[config.mk]
export PLATFORM = asap7
export DESIGN_NAME = seq_tx_001
export DESIGN_NICKNAME = d
export VERILOG_FILES = /design/src/rtl/seq_tx_001.sv
export SDC_FILE = /design/constraint.sdc
export NUM_CORES = 1
export LEC_CHECK = 0
export BUFFER_PORTS_ARGS = -buffer_cell BUFx2_ASAP7_75t_R
export CAP_MARGIN = 15
export CORE_MARGIN = 1
export CORE_UTILIZATION = 50
export CORNER = BC
export CTS_CLUSTER_SIZE = 20
export DETAILED_ROUTE_END_ITERATION = 10
export GPL_TIMING_DRIVEN = 0
export PLACE_DENSITY = 0.86
export SLEW_MARGIN = 25
export SYNTH_ARGS = -nofsm -noshare
export SYNTH_HDL_FRONTEND = slang
export SYNTH_SLANG_ARGS = --single-unit
export TNS_END_PERCENT = 30
[constraint.sdc]
# times in ps, capacitances in fF
create_clock -name clk -period 160 [get_ports clk]
set_input_delay 24 -clock clk [delete_from_list [all_inputs] [get_ports clk]]
set_output_delay 24 -clock clk [all_outputs]
set_load 1 [all_outputs]
[src/rtl/seq_tx_001.sv]
// seq_tx_001: serial frame transmitter feeding the "001" sequence-detector receive path.
// Frame on tx_out: 0,0,1 sync, DATA_W payload bits MSB first, optional even parity, stop '1', GAP idle '1's.
module seq_tx_001 #(
  parameter int DATA_W    = 8,
  parameter int PARITY_EN = 0,
  parameter int GAP       = 2
) (
  input  logic              clk,
  input  logic              reset,
  input  logic              in_valid,
  input  logic [DATA_W-1:0] in_data,
  output logic              in_ready,
  output logic              tx_out,
  output logic              busy,
  output logic              done
);

  localparam int               CNT_W    = (DATA_W > 1) ? $clog2(DATA_W) : 1;
  localparam logic [CNT_W-1:0] LAST_BIT = CNT_W'(DATA_W - 1);
  localparam logic [3:0]       LAST_GAP = (GAP > 0) ? 4'(GAP - 1) : 4'd0;

  typedef enum logic [2:0] {
    IDLE,
    SYNC,
    DATA,
    PAR,
    STOP,
    GAPW
  } state_t;

  state_t            state,    state_nxt;
  logic [DATA_W-1:0] shreg,    shreg_nxt;
  logic [CNT_W-1:0]  bit_cnt,  bit_cnt_nxt;
  logic [3:0]        gap_cnt,  gap_cnt_nxt;
  logic [1:0]        sync_cnt, sync_cnt_nxt;
  logic              parity,   parity_nxt;
  logic              tx_nxt;
  logic              done_nxt;
  logic              accept;

  assign in_ready = (state == IDLE);
  assign busy     = (state != IDLE);
  assign accept   = in_valid && in_ready;

  // tx_out is registered, so each branch computes the level for the state being entered.
  always_comb begin
    // NOTE: every variable driven here gets a default first; no path can leave one unassigned, so no latch.
    state_nxt    = state;
    shreg_nxt    = shreg;
    bit_cnt_nxt  = bit_cnt;
    gap_cnt_nxt  = gap_cnt;
    sync_cnt_nxt = sync_cnt;
    parity_nxt   = parity;
    tx_nxt       = 1'b1;
    done_nxt     = 1'b0;

    case (state)
      IDLE: begin
        if (accept) begin
          state_nxt    = SYNC;
          shreg_nxt    = in_data;
          parity_nxt   = ^in_data;
          sync_cnt_nxt = 2'd0;
          tx_nxt       = 1'b0;
        end
      end

      SYNC: begin
        case (sync_cnt)
          2'd0: begin
            sync_cnt_nxt = 2'd1;
            tx_nxt       = 1'b0;
          end
          2'd1: begin
            sync_cnt_nxt = 2'd2;
            tx_nxt       = 1'b1;
          end
          default: begin
            state_nxt    = DATA;
            sync_cnt_nxt = 2'd0;
            bit_cnt_nxt  = '0;
            tx_nxt       = shreg[DATA_W-1];
            shreg_nxt    = shreg << 1;
          end
        endcase
      end

      DATA: begin
        if (bit_cnt == LAST_BIT) begin
          if (PARITY_EN != 0) begin
            state_nxt = PAR;
            tx_nxt    = parity;
          end else begin
            state_nxt = STOP;
            done_nxt  = 1'b1;
          end
        end else begin
          bit_cnt_nxt = bit_cnt + 1'b1;
          tx_nxt      = shreg[DATA_W-1];
          shreg_nxt   = shreg << 1;
        end
      end

      PAR: begin
        state_nxt = STOP;
        done_nxt  = 1'b1;
      end

      STOP: begin
        if (GAP > 0) begin
          state_nxt   = GAPW;
          gap_cnt_nxt = 4'd0;
        end else begin
          state_nxt = IDLE;
        end
      end

      GAPW: begin
        if (gap_cnt == LAST_GAP) begin
          state_nxt = IDLE;
        end else begin
          gap_cnt_nxt = gap_cnt + 4'd1;
        end
      end

      default: state_nxt = IDLE;
    endcase
  end

  always_ff @(posedge clk or negedge reset) begin
    // NOTE: datapath registers are reset too, so an aborted frame leaves no stale payload or parity behind.
    if (!reset) begin
      state    <= IDLE;
      shreg    <= '0;
      bit_cnt  <= '0;
      gap_cnt  <= 4'd0;
      sync_cnt <= 2'd0;
      parity   <= 1'b0;
      tx_out   <= 1'b1;
      done     <= 1'b0;
    end else begin
      // NOTE: non-blocking assignments so every register samples pre-edge values.
      state    <= state_nxt;
      shreg    <= shreg_nxt;
      bit_cnt  <= bit_cnt_nxt;
      gap_cnt  <= gap_cnt_nxt;
      sync_cnt <= sync_cnt_nxt;
      parity   <= parity_nxt;
      tx_out   <= tx_nxt;
      done     <= done_nxt;
    end
  end

endmodule

==> metrics.md, run 1 <==
| Metric | Value |
|---|---|
| Die height | between 8 and 9 µm |
| Via/cell ratio | 6.25 |
| WL/cell | 1.43 µm |
| Tcrit/Tclk final | 1.09 |
| Switching power | 0.505 mW |
| Clock sink total | 22 |
| Final hold vios | 0 |
| Crit path required time | 136 ps |
| Max-cap violation count | 0 |
| Most frequent cells in the layout | DFFASRHQNx1, TIEHIx1, INVx1, BUFx2, AO21x1 |
| Worst endpoint data arrival time | 151 ps |
| Synthesized area per cell | 0.141 µm² |
| Leakage | 10.7 nW |
| DRC Markers | 0 |
| Netlist cell types | 29 |
| Origin of the critical flop-to-flop path | state[0] |
| Gpl congestion | 0.504 |
| Power density over the cells | 54,500 nW/µm² |
| F_max | 5720 MHz |
| Post-Synthesis Cells | ~130 |
| Detailed-placement wirelength estimate | 233 µm |
| Wirelength, routed | 315 µm |
| Post-Synthesis Cell Area | 18.5 µm² |
| Largest net degree at the start of global routing | 23 |
| Worst R2R Setup Slack | -14 ps |
| Worst vdd ir | 0.0146 V |
| FF+latch count, synth | 22 |
| Final setup skew | around 3.4 ps |
| Global-route usage over all layers | 0.0601 |
| Min Tclk post-route | around 170 ps |
| Pre-CTS setup slack | -14.9 ps |
| Clk slew on worst S/H paths | 29 ps |
| WL M2 | 104 µm |
| Antenna Nets Post-Route | 0 |
| DR iter-0 viols | 55 |
| Synth warn | 1 |
| Top Layer Used | M5 |
| Fin cells | 220 |
| Status | finished with violations |
| Die area | around 65 µm² |
| Root buf cell | BUFx2 |
| Comb power frac | 0.590 |
| Power share of the sequential group | 0.314 |
| Max Slew Vio Count | 0 |
| Slew Limit Headroom | 0.769 |
| CTS tree | built |
| RSZ-0062 raised after global routing | true |
| Nets@finish | 188 |
| Worst hold slack | 3.58 ps |
| WL M3 | 164 µm |
| CP Capture Type | output port |
| Crit-path max FO | 10 |
| CTS Buf Count | 3 |
| IO Pins | 15 |
| Worst r2r dst | shreg[2] |
| Top_reg_cell synth | DFFASRHQNx1 |
| Number of H-tree levels | 1 |
| First-pass GRT wire length | 524 µm |
| Failing checks | setup timing |
| Placed insts | 210 |
| Setup CP Type | reg2out |
| Vias in the first global route | around 1,200 |
| Hold WC Path Type | in2async |
| Drt first pass iters | 2 |
| Clock network power share | 0.096 |
| Seq/Total Area, Yosys | 0.452 |
| Number of port buffers | 14 |
| Async S/R FF share, synth | 1.00 |
| Startpoint Class | flip-flop |
| Cell row count | 22 |
| Core footprint | around 36 µm² |
| Min setup slack post-route | -14.8 ps |
| Worst skew pair latency | 36 ps |
| Worst Tran Pin Value | between 70 and 80 ps |
| Synth-to-Final Area Change | 23.1% |
| Layout cell share with drive strength beyond 1 | 0.313 |
| Final Setup Violations | 10 |
| Clock Path Buffers | 2 |
| Internal power | 0.733 mW |
| Diode count | 0 |
| Total congestion overflow | 0 |
| Die X-Extent | 8.08 µm |
| Routed wl M4 | 33 µm |
| Reg2Reg Depth | 6 |
| Switching Share | 0.408 |
| Vias | 1,375 |
| # fillers | 181 |
| Starting Density | 0.514 |
cells in the mapped netlist, drive strengths merged, types with 2 or more instances:
library cell,instances,share of area
OAI21,5,0.032
AND4,2,0.011
AOI21,9,0.057
XOR2,2,0.017
OR4,2,0.011
AND2,4,0.019
AND3,4,0.019
NOR2,4,0.019
INV,21,0.050
OA21,3,0.017
NAND2,5,0.024
OR3,4,0.019
BUF,8,0.038
AO21,16,0.076
DFFASRHQN,22,0.45
OA211,10,0.063
power groups by stage:
stage | sequential, mW | clock (mW) | combinational [mW]
finish | 0.389 | 0.119 | 0.731
global route | 0.394 | 0.124 | 0.760
CTS | 0.389 | 0.120 | 0.721
detailed placement | 0.404 | 0 | 0.677
global placement | 0.401 | 0 | 0.666
floorplan | 0.395 | 0 | 0.599
state kept, by name, summed over array words and instances, names as in the netlist:
signal and count:
state 3, bit_cnt 3, done 1, gap_cnt 4, tx_out 1, shreg 8, sync_cnt 2
kinds of logic after synthesis:
group / count (synthesis) / share of synthesized area
XOR/XNOR: 2 / 0.0174
AND/OR/NAND/NOR: 29 / 0.148
flip-flops: 22 / 0.452
other: 1 / 0.00237
AO/OA/AOI/OAI: 48 / 0.293
buffers and inverters: 29 / 0.0877
what timing repair did:
| action | in CTS | in global routing |
|---|---|---|
| gates cloned | 0 | 0 |
| gates resized for setup | 2 | 4 |
| pin swaps | 1 | 0 |
| setup endpoints to repair | 19 | 16 |
| hold buffers | 1 | 0 |
| setup buffers | 5 | 0 |
| endpoints found under the hold margin | 21 | 0 |
worst max-delay path, stage by stage, from the launching register on:
cell and delay (ps):
DFFASRHQNx1 47, BUFx3 23, AND3x1 25, INVx1 7, BUFx2 14
final cells by class:
type,count,area (µm²),area share
multi-input combinational,79,8.51,0.375
sequential,22,8.34,0.367
timing repair buffer,20,1.56,0.0686
tap,44,1.28,0.0564
tie,22,0.962,0.0423
inverter,21,0.933,0.0411
buffer,8,0.744,0.0327
clock buffer,4,0.394,0.0173
through the flow:
| step | TNS, ps | utilization | area [µm²] | power, mW |
|---|---|---|---|---|
| 4_1_cts | -117 | 0.631 | 22.7 | 1.23 |
| 3_3_place_gp | -111 | 0.603 | 21.7 | 1.07 |
| 2_1_floorplan | -35.4 | - | 19.4 | 0.993 |
| 6_report | -125 | 0.633 | 22.7 | 1.24 |
| 5_1_grt | -159 | 0.633 | 22.7 | 1.28 |
| 3_5_place_dp | -127 | 0.603 | 21.7 | 1.08 |
metal layers:
metal	up-vias	track usage
M5	0	0.0185
M6	0	0
M7	-	0
M4	14	0.0170
M2	740	0.133
M1	518	-
M3	103	0.125
worst max path at each step:
stage	start	to	slack [ps]	cells after the start
CTS	state[0]	busy	-14	4
global route	state[0]	busy	-19	4
detailed placement	state[0]	shreg[2]	-15	4
floorplan	state[0]	shreg[1]	-5	4
finish	state[0]	busy	-15	4
global placement	state[0]	shreg[4]	-14	4
(Power assumes the default switching activity.)
==> run 2: changes to the inputs <==
--- a/config.mk
+++ b/config.mk
@@ -5,7 +5,7 @@
 export SDC_FILE = /design/constraint.sdc
 export NUM_CORES = 1
 export LEC_CHECK = 0
-export BUFFER_PORTS_ARGS = -buffer_cell BUFx2_ASAP7_75t_R
+export BUFFER_PORTS_ARGS = -buffer_cell BUFx4_ASAP7_75t_R
 export CAP_MARGIN = 15
 export CORE_MARGIN = 1
 export CORE_UTILIZATION = 50
==> run 2 against run 1 <==
The run still ends with setup timing unresolved. Cell count shrank 0.91%. Non-clock buffer count shrank 2. First-iteration DRC count shrank 58%. Worst hold slack worse by 1.0 ps. Wire length fell by 2.2%. Core utilization increased by 1.1 points. Highest routed layer unchanged.
==> metrics.md, run 2 (synthesis gave the netlist of run 1 again) <==
| Metric | Value |
|---|---|
| Cell row count | 22 (unchanged) |
| Slew Limit Headroom | 0.802 (was 0.769) |
| Starting Density | 0.514 (unchanged) |
| Clock sink total | 22 (unchanged) |
| DR iter-0 viols | 23 (was 55) |
| Hold WC Path Type | in2async (unchanged) |
| Register area | 8.34 µm² (unchanged) |
| Min setup slack post-route | -17.9 ps (was -14.8 ps) |
| CP Capture Type | output port (unchanged) |
| WL/cell | 1.41 µm (was 1.43 µm) |
| RSZ-0062 raised after global routing | true (unchanged) |
| Global-route usage over all layers | 0.0609 (was 0.0601) |
| # fillers | 189 (was 181) |
| Top flop regs | shreg: 8 flops, gap_cnt: 4 flops (unchanged) |
| Tcrit/Tclk final | 1.11 (was 1.09) |
| Pre-CTS setup slack | -15.9 ps (was -14.9 ps) |
| CP Buf/Inv Count | 3 (unchanged) |
| WL M2 | 109 µm (was 104 µm) |
| Via/cell ratio | 6.04 (was 6.25) |
| CTS tree | built (unchanged) |
| Gpl congestion | 0.499 (was 0.504) |
| Die height | 8.08 µm (unchanged) |
| Worst endpoint data arrival time | 154 ps (was 151 ps) |
| Cell family with most CP delay | flip-flops (unchanged) |
| Total congestion overflow | 0 (unchanged) |
| Clock Path Buffers | 2 (unchanged) |
| Max-cap violation count | 0 (unchanged) |
| DRC Markers | 0 (unchanged) |
| WL M3 | 159 µm (was 164 µm) |
| Max incr delay on CP | 60 ps (was 47 ps) |
| Routed wl M4 | 24 µm (was 33 µm) |
| Number of H-tree levels | 1 (unchanged) |
| Max Slew Vio Count | 0 (unchanged) |
| Failing checks | setup timing (unchanged) |
| Die area | 65.2 µm² (unchanged) |
| Leakage | 11.1 nW (was 10.7 nW) |
| Worst vdd ir | 0.0143 V (was 0.0146 V) |
| Antenna Nets Post-Route | 0 (unchanged) |
| F_max | 5620 MHz (was 5720 MHz) |
| Final setup skew | 3.17 ps (was 3.35 ps) |
| Most frequent cells in the layout | DFFASRHQNx1, TIEHIx1, INVx1 (was DFFASRHQNx1, TIEHIx1, INVx1, BUFx2, AO21x1) |
| IO Pins | 15 (unchanged) |
| Total stage count of the critical path | 4 (unchanged) |
| Wirelength, routed | 308 µm (was 315 µm) |
| Die X-Extent | 8.08 µm (unchanged) |
| Detailed-placement wirelength estimate | 234 µm (was 233 µm) |
| Diode count | 0 (unchanged) |
| Most used cell, CP | BUFx6f |
| Min Tclk post-route | 178 ps (was 175 ps) |
| Drt first pass iters | 3 (was 2) |
| Power density over the cells | 53,400 nW/µm² (was 54,500 nW/µm²) |
| Worst skew pair latency | 35 ps (was 36 ps) |
| Root buf cell | BUFx2 (unchanged) |
| First-pass GRT wire length | 525 µm (was 524 µm) |
| Max reg flops | 8 (unchanged) |
| Reg2Reg Depth | 4 (was 6) |
| Final Setup Violations | 18 (was 10) |
| Layout cell share with drive strength beyond 1 | 0.339 (was 0.313) |
| Crit-path max FO | 5 (was 10) |
| Largest net degree at the start of global routing | 23 (unchanged) |
| Most flops, register | shreg (unchanged) |
| Setup CP Type | reg2out (unchanged) |
| Critical path cell sequence | BUFx6f -> AND3x4 -> INVx2 -> BUFx6f (was BUFx3 -> AND3x1 -> INVx1 -> BUFx2) |
| Vias | 1,317 (was 1,375) |
| Crit path required time | 136 ps (about the same) |
| Core footprint | 35.9 µm² (unchanged) |
| Number of port buffers | 14 (unchanged) |
| Worst hold slack | 2.57 ps (was 3.58 ps) |
| Slowest stage cell, crit path | DFFASRHQNx1 (unchanged) |
| Nets@finish | 186 (was 188) |
| Synth-to-Final Area Change | 25.3% (was 23.1%) |
| Multi-input logic area | 8.66 µm² (was 8.51 µm²) |
| Clk slew on worst S/H paths | 28 ps (was 29 ps) |
| Worst Tran Pin Value | 63.3 ps (was 74.0 ps) |
| Vias in the first global route | 1,253 (was 1,243) |
| Final core utilization | 0.644 (was 0.633) |
| CTS Buf Count | 3 (unchanged) |
| Final hold vios | 0 (unchanged) |
| Startpoint Class | flip-flop (unchanged) |
| Status | finished with violations (unchanged) |
run 2: per-stage QoR:
stage / power, mW / setup TNS (ps) / std cells / cell area [µm²]
final: 1.23 / -208 / 218 / 23.1
after global routing: 1.28 / -273 / 218 / 23.1
after global placement: 1.08 / -116 / 210 / 22.1
after floorplan: 0.993 / -35.4 / 152 / 19.4
after detailed placement: 1.10 / -139 / 210 / 22.1
after CTS: 1.23 / -227 / 217 / 23.0
run 2: routing by layer:
layer  vias up  share of wire  track usage
M2         718           0.35        0.130
M4          14          0.078       0.0145
M6           0              0            0
M1         514              -            -
M5           0          0.052       0.0278
M7           -              0            0
M3          71           0.52        0.126
run 2: repair_timing:
item,in CTS,in global routing
pin swaps,0,0
setup buffers,2,1
hold buffers,1,0
resized for setup,12,2
endpoints found under the hold margin,22,0
endpoints found under the setup margin,19,19
run 2: worst reg2reg max path, stage by stage (launching register included):
cell	delay, ps
DFFASRHQNx1	60
OA31x2	32
OA221x2	33
OA211x2	31
AOI21x1	10
run 2: where the power goes:
part / switching, mW / internal (mW) / leakage (nW)
Combinational: 0.374 / 0.369 / 8.39
Sequential: 0.0700 / 0.328 / 2.52
Clock: 0.0649 / 0.0293 / 0.179
run 2: worst paths after layout:
check                      slack, ps  startpoint          to
setup / recovery                 -18    state[0]        busy
hold / removal                     3       reset  gap_cnt[2]
setup reg to reg                 -16    state[0]    shreg[5]
hold reg to reg                   39    shreg[5]    shreg[5]
max in group asynchronous        131       reset      tx_out
min in group clk                  12  in_data[0]    shreg[0]
run 2: area by class of cell:
type | count | share of cell area
clock inverter | 1 | 0.00315
timing repair buffer | 18 | 0.0788
sequential | 22 | 0.361
inverter | 21 | 0.0422
multi-input combinational | 79 | 0.375
tie | 22 | 0.0416
buffer | 8 | 0.0340
clock buffer | 3 | 0.00946
tap | 44 | 0.0555
==> run 3: changes to the inputs <==
--- a/config.mk
+++ b/config.mk
@@ -14,6 +14,7 @@
 export DETAILED_ROUTE_END_ITERATION = 10
 export GPL_TIMING_DRIVEN = 0
 export PLACE_DENSITY = 0.86
+export RECOVER_POWER = 25
 export SLEW_MARGIN = 25
 export SYNTH_ARGS = -nofsm -noshare
 export SYNTH_HDL_FRONTEND = slang
==> run 3 against run 2 <==
The flow still finishes with violations (setup timing). Die area unchanged. First-iteration DRC count unchanged. Register-to-register slack about the same. Cell area down 0.13%. Largest cell class unchanged. Highest routed layer unchanged.
==> metrics.md, run 3 (synthesis gave the netlist of run 1 again) <==
| Metric | Value |
|---|---|
| Leakage | 11.1 nW (about the same) |
| CP Capture Type | output port (unchanged) |
| Min setup slack post-route | -17.9 ps (unchanged) |
| Root buf cell | BUFx2 (unchanged) |
| Clock Path Buffers | 2 (unchanged) |
| Status | finished with violations (unchanged) |
| F_max | 5620 MHz (unchanged) |
| Worst skew pair latency | 35 ps (about the same) |
| CTS tree | built (unchanged) |
| Final setup skew | 3.17 ps (unchanged) |
| Final Setup Violations | 18 (unchanged) |
| Starting Density | 0.514 (unchanged) |
| Clk slew on worst S/H paths | 28 ps (about the same) |
| WL M3 | 159 µm (unchanged) |
| Die X-Extent | 8.08 µm (unchanged) |
| Final hold vios | 0 (unchanged) |
| Worst endpoint data arrival time | 154 ps (about the same) |
| Clock sink total | 22 (unchanged) |
| Final core utilization | 0.643 (was 0.644) |
| Detailed-placement wirelength estimate | 234 µm (unchanged) |
| Total congestion overflow | 0 (unchanged) |
| Tcrit/Tclk final | 1.11 (unchanged) |
| Wirelength, routed | 308 µm (unchanged) |
| WL/cell | 1.41 µm (unchanged) |
| Drt first pass iters | 3 (unchanged) |
| Failing checks | setup timing (unchanged) |
| Reg2Reg Depth | 4 (unchanged) |
| Number of H-tree levels | 1 (unchanged) |
| Number of port buffers | 14 (unchanged) |
| Most frequent cells in the layout | DFFASRHQNx1, TIEHIx1, INVx1 (unchanged) |
| Crit-path max FO | 5 (unchanged) |
| Routed wl M4 | 24 µm (unchanged) |
| Max-cap violation count | 0 (unchanged) |
| Most flops, register | shreg (unchanged) |
| Worst vdd ir | 0.0143 V (about the same) |
| RSZ-0062 raised after global routing | true (unchanged) |
| Max incr delay on CP | 60 ps (about the same) |
| Global-route usage over all layers | 0.0609 (unchanged) |
| Synth-to-Final Area Change | 25.1% (was 25.3%) |
| Max Slew Vio Count | 0 (unchanged) |
| Diode count | 0 (unchanged) |
| Placed insts | 210 (unchanged) |
| Critical path cell sequence | BUFx6f -> AND3x4 -> INVx2 -> BUFx6f (unchanged) |
| Power density over the cells | 53,500 nW/µm² (was 53,400 nW/µm²) |
| Layout cell share with drive strength beyond 1 | 0.339 (unchanged) |
| WL M2 | 109 µm (unchanged) |
| Die height | 8.08 µm (unchanged) |
| Core footprint | 35.9 µm² (unchanged) |
| First-pass GRT wire length | 525 µm (unchanged) |
| CTS Buf Count | 3 (unchanged) |
| Vias | 1,317 (unchanged) |
| Vias in the first global route | 1,253 (unchanged) |
| CP Buf/Inv Count | 3 (unchanged) |
| Nets@finish | 186 (unchanged) |
| Cell family with most CP delay | flip-flops (unchanged) |
| Die area | 65.2 µm² (unchanged) |
| Hold WC Path Type | in2async (unchanged) |
| Cell row count | 22 (unchanged) |
| Top flop regs | shreg: 8 flops, gap_cnt: 4 flops (unchanged) |
| Max reg flops | 8 (unchanged) |
| DR iter-0 viols | 23 (unchanged) |
| Crit path required time | 136 ps (about the same) |
| Most used cell, CP | BUFx6f (unchanged) |
| Fin cells | 218 (unchanged) |
| Setup CP Type | reg2out (unchanged) |
| Via/cell ratio | 6.04 (unchanged) |
| DRC Markers | 0 (unchanged) |
| Largest net degree at the start of global routing | 23 (unchanged) |
| Min Tclk post-route | 178 ps (unchanged) |
| Antenna Nets Post-Route | 0 (unchanged) |
| Slowest stage cell, crit path | DFFASRHQNx1 (unchanged) |
| Worst Tran Pin Value | 71.1 ps (was 63.3 ps) |
| Slew Limit Headroom | 0.778 (was 0.802) |
| Gpl congestion | 0.499 (unchanged) |
| Total stage count of the critical path | 4 (unchanged) |
| Startpoint Class | flip-flop (unchanged) |
| Setup TNS | -208 ps (unchanged) |
| IO Pins | 15 (unchanged) |
==> run 3: power breakdown <==
group	internal (mW)	leakage [nW]	switching, mW
combinational	0.369	8.36	0.374
sequential	0.328	2.52	0.0700
clock	0.0293	0.179	0.0649
==> run 3: cell type report <==
type / count / area [µm²]
fill: 190 / 12.8
inverter: 21 / 0.977
sequential: 22 / 8.34
multi-input combinational: 79 / 8.66
timing repair buffer: 18 / 1.79
clock buffer: 3 / 0.219
buffer: 8 / 0.787
clock inverter: 1 / 0.0729
tie: 22 / 0.962
tap: 44 / 1.28
==> run 3: per-stage QoR <==
| stage | area (µm²) | power (mW) | worst slack, ps | hold slack [ps] |
|---|---|---|---|---|
| global route | 23.1 | 1.28 | -22.0 | 5.33 |
| floorplan | 19.4 | 0.993 | -5.05 | -1.79 |
| finish | 23.1 | 1.23 | -17.9 | 5.84 |
| CTS | 23.0 | 1.23 | -19.8 | 2.20 |
| detailed placement | 22.1 | 1.10 | -15.9 | 33.0 |
| global placement | 22.1 | 1.08 | -14.6 | 33.0 |
==> run 3: final timing paths <==
path                            start    endpoint  slack [ps]
max reg2reg                  state[0]    shreg[5]         -16
max                          state[0]        busy         -18
min                             reset  gap_cnt[2]           6
max in group asynchronous       reset      tx_out         119
min reg2reg                  shreg[5]    shreg[5]          39
min in group clk           in_data[0]    shreg[0]          12
==> run 3: repair_timing <==
action | CTS | global route
endpoints found under the hold margin | 22 | 0
hold buffers | 1 | 0
endpoints found under the setup margin | 19 | 19
cloned | 0 | 0
setup buffers | 2 | 1
gates resized for setup | 12 | 2
==> run 3: metal layers <==
metal | vias to the layer above | GRT usage | share of wire
M7 | - | 0 | 0
M6 | 0 | 0 | 0
M5 | 0 | 0.0278 | 0.052
M4 | 14 | 0.0145 | 0.078
M3 | 71 | 0.126 | 0.52
M2 | 718 | 0.130 | 0.35
M1 | 514 | - | -
